### config.mk
export PLATFORM = ihp-sg13g2
export DESIGN_NAME = uart_mm_arbiter
export DESIGN_NICKNAME = d
export VERILOG_FILES = /design/src/rtl/uart_pkg.sv /design/src/rtl/rr_arb2.sv /design/src/rtl/uart_mm_arbiter.sv
export SDC_FILE = /design/constraint.sdc
export NUM_CORES = 1
export LEC_CHECK = 0
export ABC_AREA = 1
export BUFFER_PORTS_ARGS = -buffer_cell sg13g2_buf_2
export CAP_MARGIN = 10
export CORE_MARGIN = 22
export CORE_UTILIZATION = 48
export CTS_CLUSTER_DIAMETER = 50
export DETAILED_ROUTE_END_ITERATION = 6
export PLACE_DENSITY = 0.81
export SYNTH_ARGS = -nofsm -noshare
export SYNTH_HDL_FRONTEND = slang
export SYNTH_SLANG_ARGS = --single-unit
### constraint.sdc
create_clock -name avm_clk -period 1.9 [get_ports avm_clk]
set_input_delay 0.38 -clock avm_clk [delete_from_list [all_inputs] [get_ports avm_clk]]
set_output_delay 0.38 -clock avm_clk [all_outputs]
set_load 0.02 [all_outputs]
### src/rtl/uart_pkg.sv
// Shared definitions for the UART Avalon-MM arbiter: register map,
// status bit positions and the controller state encoding.
package uart_pkg;

    localparam logic [4:0] RX_OFS     = 5'd0;
    localparam logic [4:0] TX_OFS     = 5'd4;
    localparam logic [4:0] STATUS_OFS = 5'd8;

    localparam int TX_OK_POS = 6;
    localparam int RX_OK_POS = 7;

    typedef enum logic [1:0] {
        POLL   = 2'd0,
        DECIDE = 2'd1,
        RD_RX  = 2'd2,
        WR_TX  = 2'd3
    } state_t;

endpackage

### src/rtl/rr_arb2.sv
// Two-way round-robin arbiter; on a tie the client not granted last wins.
module rr_arb2 (
    input  logic       clk,
    input  logic       rst,
    input  logic [1:0] req,
    input  logic       advance,
    output logic [1:0] grant
);

    logic last;  // 1: client 1 was granted most recently

    always_comb begin
        grant = 2'b00;
        case (req)
            2'b01:   grant = 2'b01;
            2'b10:   grant = 2'b10;
            2'b11:   grant = last ? 2'b01 : 2'b10;
            default: grant = 2'b00;
        endcase
    end

    always_ff @(posedge clk) begin
        if (rst)
            last <= 1'b1;
        else if (advance && (grant != 2'b00))
            last <= grant[1];
    end

endmodule

### src/rtl/uart_mm_arbiter.sv
// Polls the UART status register and moves bytes between two TX clients,
// the UART data registers and a one-entry RX buffer over Avalon-MM.
module uart_mm_arbiter
    import uart_pkg::*;
#(
    parameter logic [4:0] RX_BASE     = RX_OFS,
    parameter logic [4:0] TX_BASE     = TX_OFS,
    parameter logic [4:0] STATUS_BASE = STATUS_OFS,
    parameter int         TX_OK_BIT   = TX_OK_POS,
    parameter int         RX_OK_BIT   = RX_OK_POS
) (
    input  logic        avm_clk,
    input  logic        avm_rst,
    output logic [4:0]  avm_address,
    output logic        avm_read,
    output logic        avm_write,
    output logic [31:0] avm_writedata,
    input  logic [31:0] avm_readdata,
    input  logic        avm_waitrequest,
    input  logic        tx0_valid,
    input  logic [7:0]  tx0_data,
    output logic        tx0_ready,
    input  logic        tx1_valid,
    input  logic [7:0]  tx1_data,
    output logic        tx1_ready,
    output logic        rx_valid,
    output logic [7:0]  rx_data,
    input  logic        rx_ready,
    output logic [15:0] tx_count,
    output logic [15:0] rx_count
);

    state_t      state, state_n;
    logic        rx_ok_q, tx_ok_q;
    logic [1:0]  grant;
    logic        take_tx;
    logic        rd_done, wr_done;
    logic        read_n, write_n;
    logic [4:0]  addr_n;
    logic [31:0] wdata_n;

    assign rd_done = avm_read  && !avm_waitrequest;
    assign wr_done = avm_write && !avm_waitrequest;

    rr_arb2 u_arb (
        .clk     (avm_clk),
        .rst     (avm_rst),
        .req     ({tx1_valid, tx0_valid}),
        .advance (take_tx),
        .grant   (grant)
    );

    // Ready is only offered in DECIDE, so a client handshake coincides
    // with the byte being captured into the write-data register.
    assign tx0_ready = take_tx && grant[0];
    assign tx1_ready = take_tx && grant[1];

    always_comb begin
        state_n = state;
        take_tx = 1'b0;
        case (state)
            POLL:   if (rd_done) state_n = DECIDE;
            DECIDE: begin
                if (rx_ok_q && !rx_valid) begin
                    state_n = RD_RX;
                end else if (tx_ok_q && (tx0_valid || tx1_valid)) begin
                    state_n = WR_TX;
                    take_tx = 1'b1;
                end else begin
                    state_n = POLL;
                end
            end
            RD_RX:  if (rd_done) state_n = POLL;
            WR_TX:  if (wr_done) state_n = POLL;
            default: state_n = POLL;
        endcase

        // Bus outputs are a function of the next state so they are
        // registered and hold while waitrequest keeps the state put.
        read_n  = (state_n == POLL) || (state_n == RD_RX);
        write_n = (state_n == WR_TX);
        case (state_n)
            RD_RX:   addr_n = RX_BASE;
            WR_TX:   addr_n = TX_BASE;
            default: addr_n = STATUS_BASE;
        endcase
        wdata_n = avm_writedata;
        if (take_tx)
            wdata_n = {24'b0, grant[1] ? tx1_data : tx0_data};
    end

    always_ff @(posedge avm_clk) begin
        if (avm_rst)
            state <= POLL;
        else
            state <= state_n;
    end

    always_ff @(posedge avm_clk) begin
        if (avm_rst) begin
            avm_read      <= 1'b0;
            avm_write     <= 1'b0;
            avm_address   <= STATUS_BASE;
            avm_writedata <= 32'b0;
            rx_ok_q       <= 1'b0;
            tx_ok_q       <= 1'b0;
            rx_valid      <= 1'b0;
            rx_data       <= 8'b0;
            tx_count      <= 16'b0;
            rx_count      <= 16'b0;
        end else begin
            avm_read      <= read_n;
            avm_write     <= write_n;
            avm_address   <= addr_n;
            avm_writedata <= wdata_n;

            if (state == POLL && rd_done) begin
                rx_ok_q <= avm_readdata[RX_OK_BIT];
                tx_ok_q <= avm_readdata[TX_OK_BIT];
            end

            if (state == WR_TX && wr_done)
                tx_count <= tx_count + 16'd1;

            // RD_RX is only entered with the buffer empty.
            if (state == RD_RX && rd_done) begin
                rx_data  <= avm_readdata[7:0];
                rx_valid <= 1'b1;
                rx_count <= rx_count + 16'd1;
            end else if (rx_valid && rx_ready) begin
                rx_valid <= 1'b0;
            end
        end
    end

endmodule

; ---- Word-level counts from Yosys, hierarchy flattened
; Index checks and enable logic that the tools add are counted.
[word_totals]
reg_bits = 61
latchBits = 0
ramBits = 0
mem_bits_ro = 0
in_bits = 54
elab_cells = 56
n_memories = 0
[classes]
add_sub_neg = 2
n_mul = 0
div = 0
order_cmp = 0
eq_ne = 8
shifts = 0
n_mux = 15
n_bitwise = 0
n_reduce_logical = 19
[ops]
columns = op, count
row1 = 16-bit by 1-bit adder with 16-bit output (second input constant), 2
row2 = 2-bit equality test (second input constant), 6
row3 = 2-bit 2-to-1 mux, 6
row4 = 1-bit logical AND, 11
row5 = 8-bit 2-to-1 mux, 1
row6 = 2-bit one-hot mux with 4 select lines, 1
row7 = 4-bit one-hot mux with 2 select lines, 1
row8 = 2-bit one-hot mux with 3 select lines, 1
row9 = 1-bit 2-to-1 mux, 5
row10 = 2-bit by 1-bit equality test with 1-bit output (second input constant), 2
row11 = 2-bit logical NOT, 2
row12 = 2-bit nonzero test, 2
row13 = 1-bit logical NOT, 2
row14 = 1-bit logical OR, 2

; ---- Logic depth before layout (Yosys ltp)
[depth]
ltp_word = 7
depth_mapped = 11
mapped_depth_nobuf = 11

; ---- Hierarchy
; A second synthesis with hierarchy kept.
[unflattened]
cells_unflattened = 330
area_unflattened_um2 = 5042.2
[modules_own_cells]
columns = mod, instances, cells_each, area_per_inst_um2
row1 = uart_mm_arbiter, 1, 318, 4906.1
row2 = rr_arb2, 1, 12, 136.1

; ---- Least setup slack after synthesis
; No wires, ideal clock.
[synth_path]
path_kind = input to register
startpoint = in avm_waitrequest
endpoint = reg tx_count[15]
setup_time_ns = 0.119
arrival_ns = 1.417
required_time_ns = 1.781
setup_slack_ns = 0.364
cell_stages = 10
path_buffers = 0
path_cell_list = inv_4 -> nand2_1 -> nor2_2 -> nand4_1 -> nor3_2 -> nand4_1 -> nor3_2 -> nand3_1 -> nor2b_1 -> nor2_2
[synth_via]
elab_chain_cells = 3
[synth_rtl]
columns = element, line
row1 = start: declaration, uart_mm_arbiter.sv:19  ; input logic avm_waitrequest,
row2 = 1-bit logical NOT, uart_mm_arbiter.sv:43  ; assign wr_done = avm_write && !avm_waitrequest;
row3 = 1-bit logical AND, uart_mm_arbiter.sv:43
row4 = 1-bit logical AND, uart_mm_arbiter.sv:122  ; if (state == WR_TX && wr_done)
row5 = end signal: assignment, uart_mm_arbiter.sv:123  ; tx_count <= tx_count + 16'd1;
row6 = end: declaration, uart_mm_arbiter.sv:29  ; output logic [15:0] tx_count,
; No other way between the ends.
; A chain may end at the register's enable or synchronous reset.

; ---- Final worst setup path
[layout_path]
startpoint = reg state[0]
endpoint = out tx1_ready
[layout_via]
elab_chain_cells = 3
[layout_rtl]
columns = element, line
row1 = start: declaration, uart_mm_arbiter.sv:33  ; state_t state, state_n;
row2 = start signal: assignment, uart_mm_arbiter.sv:96  ; state <= state_n;
row3 = 2-bit by 1-bit equality test with 1-bit output, uart_mm_arbiter.sv:61  ; case (state)
row4 = 1-bit 2-to-1 mux, uart_mm_arbiter.sv:61
row5 = 1-bit logical AND, uart_mm_arbiter.sv:56  ; assign tx1_ready = take_tx && grant[1];
row6 = end: declaration, uart_mm_arbiter.sv:25  ; output logic tx1_ready,
; No other way between the ends.

==> results.yml <==
status:
  status: "complete, but fails checks"
  violations: "fanout limit"
die:
  die_area_sq_mm: 0.0211
  io_pins: 136
  rows: 26
  core_region_area_sq_mm: 0.00991
  taps: 0
  start_util: 0.497
  fp.dieH_um: 145
  die_w_um: 145
yosys:
  ys_types: 24
  synth-main-ff-cell: "dfrbpq_1"
  seq_area_frac_synth: 0.577
  yosysWarnings: 1
  yosys-top-cells-area: "dfrbpq_1 58%, nor2_1 6.8%, nor3_1 5.3%"
  syn_inst: 317
  synth.avg_cell_area_sq_um: 15.5
  synth.cell_area_sq_mm: 0.00492
  synth_top_area_share: 0.577
  synth_top_area_cell: "dfrbpq_1"
  ys_ff_latch: 58
sta:
  rsz0062_at_grt: "false"
  setup_ws_ps: 208
  fmax_mhz: 591
  fin_skew_ps: 4.17
  final.min_clock_period_ps: 1690
  hold_ws_ps: 215
  hold_viol_final: 0
  slew_headroom: 0.861
  post-route-period-util: 0.890
  drv_fanout: 1
  worst_slew_pin_slew_ps: 348
  slew_viol_final: 0
  finalSetupTns_ps: 0
  setup_viol: 0
clock_network:
  clkSinkCount: 58
  cts_hold_buf: 0
  numCtsBuffers: 17
  h-tree-depth: 4
  cts_tree: "done"
  cts_max_path_buffers: 2
  clkTransAtPathRegs_ps: 30
  post_cts_resized: 0
  cts_setup_buffers: 0
  insertion_delay_ps: 330
  cts_root_buffer: "buf_4"
power:
  powerDensity_mw_per_mm2: 418
  p_int_w: 0.00233
  p_sw_w: 0.000415
  p_sw_frac: 0.151
  p_clk_frac: 0.359
  pwr-share-seq: 0.606
  peakVddDrop_mv: 8.39
  pwr-share-comb: 0.035
  total_leakage_power_nw: 239
place:
  place_congestion: 0.552
  placedInstanceArea_sq_mm: 0.00613
  preCtsSetupSlack_ps: 43.1
  hpwl_mm: 8.21
  portBuffers: 84
detailed_routing:
  routed_wirelength_mm: 9.92
  first_iter_violations: 134
  wl_metal3_mm: 3.85
  drt-metal2-wl_mm: 5.79
  wl_per_cell_um: 20.4
  via_count: 2271
  ant_nets: 0
  first_pass_iters: 4
  route.top_layer_used: "Metal4"
  drc_errors: 0
  dr_wl_metal4_um: 281
  avgViaCountPerCell: 4.67
finish:
  syn2layout_area_growth_pct: 33.2
  final_cell_area_sq_mm: 0.00656
  diodes: 0
  drive_gt1_frac: 0.235
  nets: 536
global_routing:
  track_usage: 0.0663
  grt_start_max_net_pins: 17
  antenna_found_initial: 0
  grt_pass1_wl_mm: 15.2
  grt_pass1_vias: 2335
  grt_remaining_overflow: 0
worst_setup_path:
  cp_data_arrival_time_ps: 1310
  reg2reg_depth: 9
  setup.worst_path.start_class: "flop"
  path_class: "reg -> out"
  crit_required_ps: 1520
  cp_max_fo: 4
  endpoint_kind: "primary output"
hold_path:
  hp-class: "in -> reg"
  holdPathStages: 2
job:
  drv_cap: 0
[cells in the mapped netlist (3+ instances only)]
library cell	instances
nand3_1	4
nor2_1	46
nand2_1	26
inv_1	42
nor4_1	3
nor3_1	29
buf_1	35
a21oi_1	22
and2_1	4
nor3_2	4
dfrbpq_1	58
a22oi_1	6
o21ai_1	10
nand4_1	6
nor2b_1	7
nor2_2	4
[path summary, 6_finish.rpt]
kind,to,slack [ps],start
setup / recovery,tx1_ready,210,state[0]
hold / removal,rx_count[6],220,avm_rst
setup reg to reg,rx_count[15],230,rx_count[0]
hold reg to reg,u_arb.last,320,u_arb.last
[flip-flops by register name, indices dropped and copies added (netlist names)]
signal / cells
avm_writedata: 8
rx_count: 16
avm_write: 1
tx_count: 16
tx_ok_q: 1
rx_data: 8
rx_ok_q: 1
rx_valid: 1
avm_address: 2
avm_read: 1
u_arb.last: 1
state: 2
[metrics by stage]
stage | std cells | utilization | total power, W
detailed placement | 463 | 0.619 | 0.00177
global placement | 463 | 0.619 | 0.00177
CTS | 486 | 0.662 | 0.00276
floorplan | 400 | - | 0.00175
finish | 486 | 0.662 | 0.00274
global route | 486 | 0.662 | 0.00283
[cell type report]
cell class              instances  area, sq um
fillers                       515         3350
flip-flops and latches         58         2840
multi-input cells             178         1570
repair buffers                 98          864
tie cells                      85          617
clock buffers                  17          392
inverters                      44          247
clock inverters                 6         32.7
[routing by layer]
metal,GRT usage,up-vias
Metal4,0.00262,0
Metal2,0.186,950
Metal1,-,1289
Metal3,0.0890,32
Metal5,0,-
[worst max-delay path, cell delays in order, from the launching register on]
cell and delay, ps:
dfrbpq_1 210, inv_2 50, nor4_1 190, inv_1 60, a21oi_1 150, nand2_1 150, inv_1 60, buf_2 100
[power by group through the flow]
stage	Combinational, W	Clock (W)	Sequential, W
2_1_floorplan	0.0000672	0	0.00168
3_3_place_gp	0.0000898	0	0.00168
3_5_place_dp	0.0000913	0	0.00168
4_1_cts	0.0000917	0.00100	0.00166
5_1_grt	0.000108	0.00106	0.00166
6_report	0.0000962	0.000985	0.00166
[cells in the final DEF, fill, tap and decap left out, drive strengths merged]
master	count
nor4	3
o21ai	10
nand4	6
nand3	4
a22oi	6
and2	4
buf	115
tiehi	58
dfrbpq	58
a21oi	22
tielo	27
a221oi	2
nor2	50
nor3	33
nor2b	8
inv	50
nand2b	2
nand2	28
[kinds of logic after synthesis]
family	synth area share
and+or+nand+nor	0.240
DFF	0.577
other	0.00295
buffers and inverters	0.102
AOI/OAI and AO/OA	0.0781
Note: power is estimated with default switching activity, not from simulation.
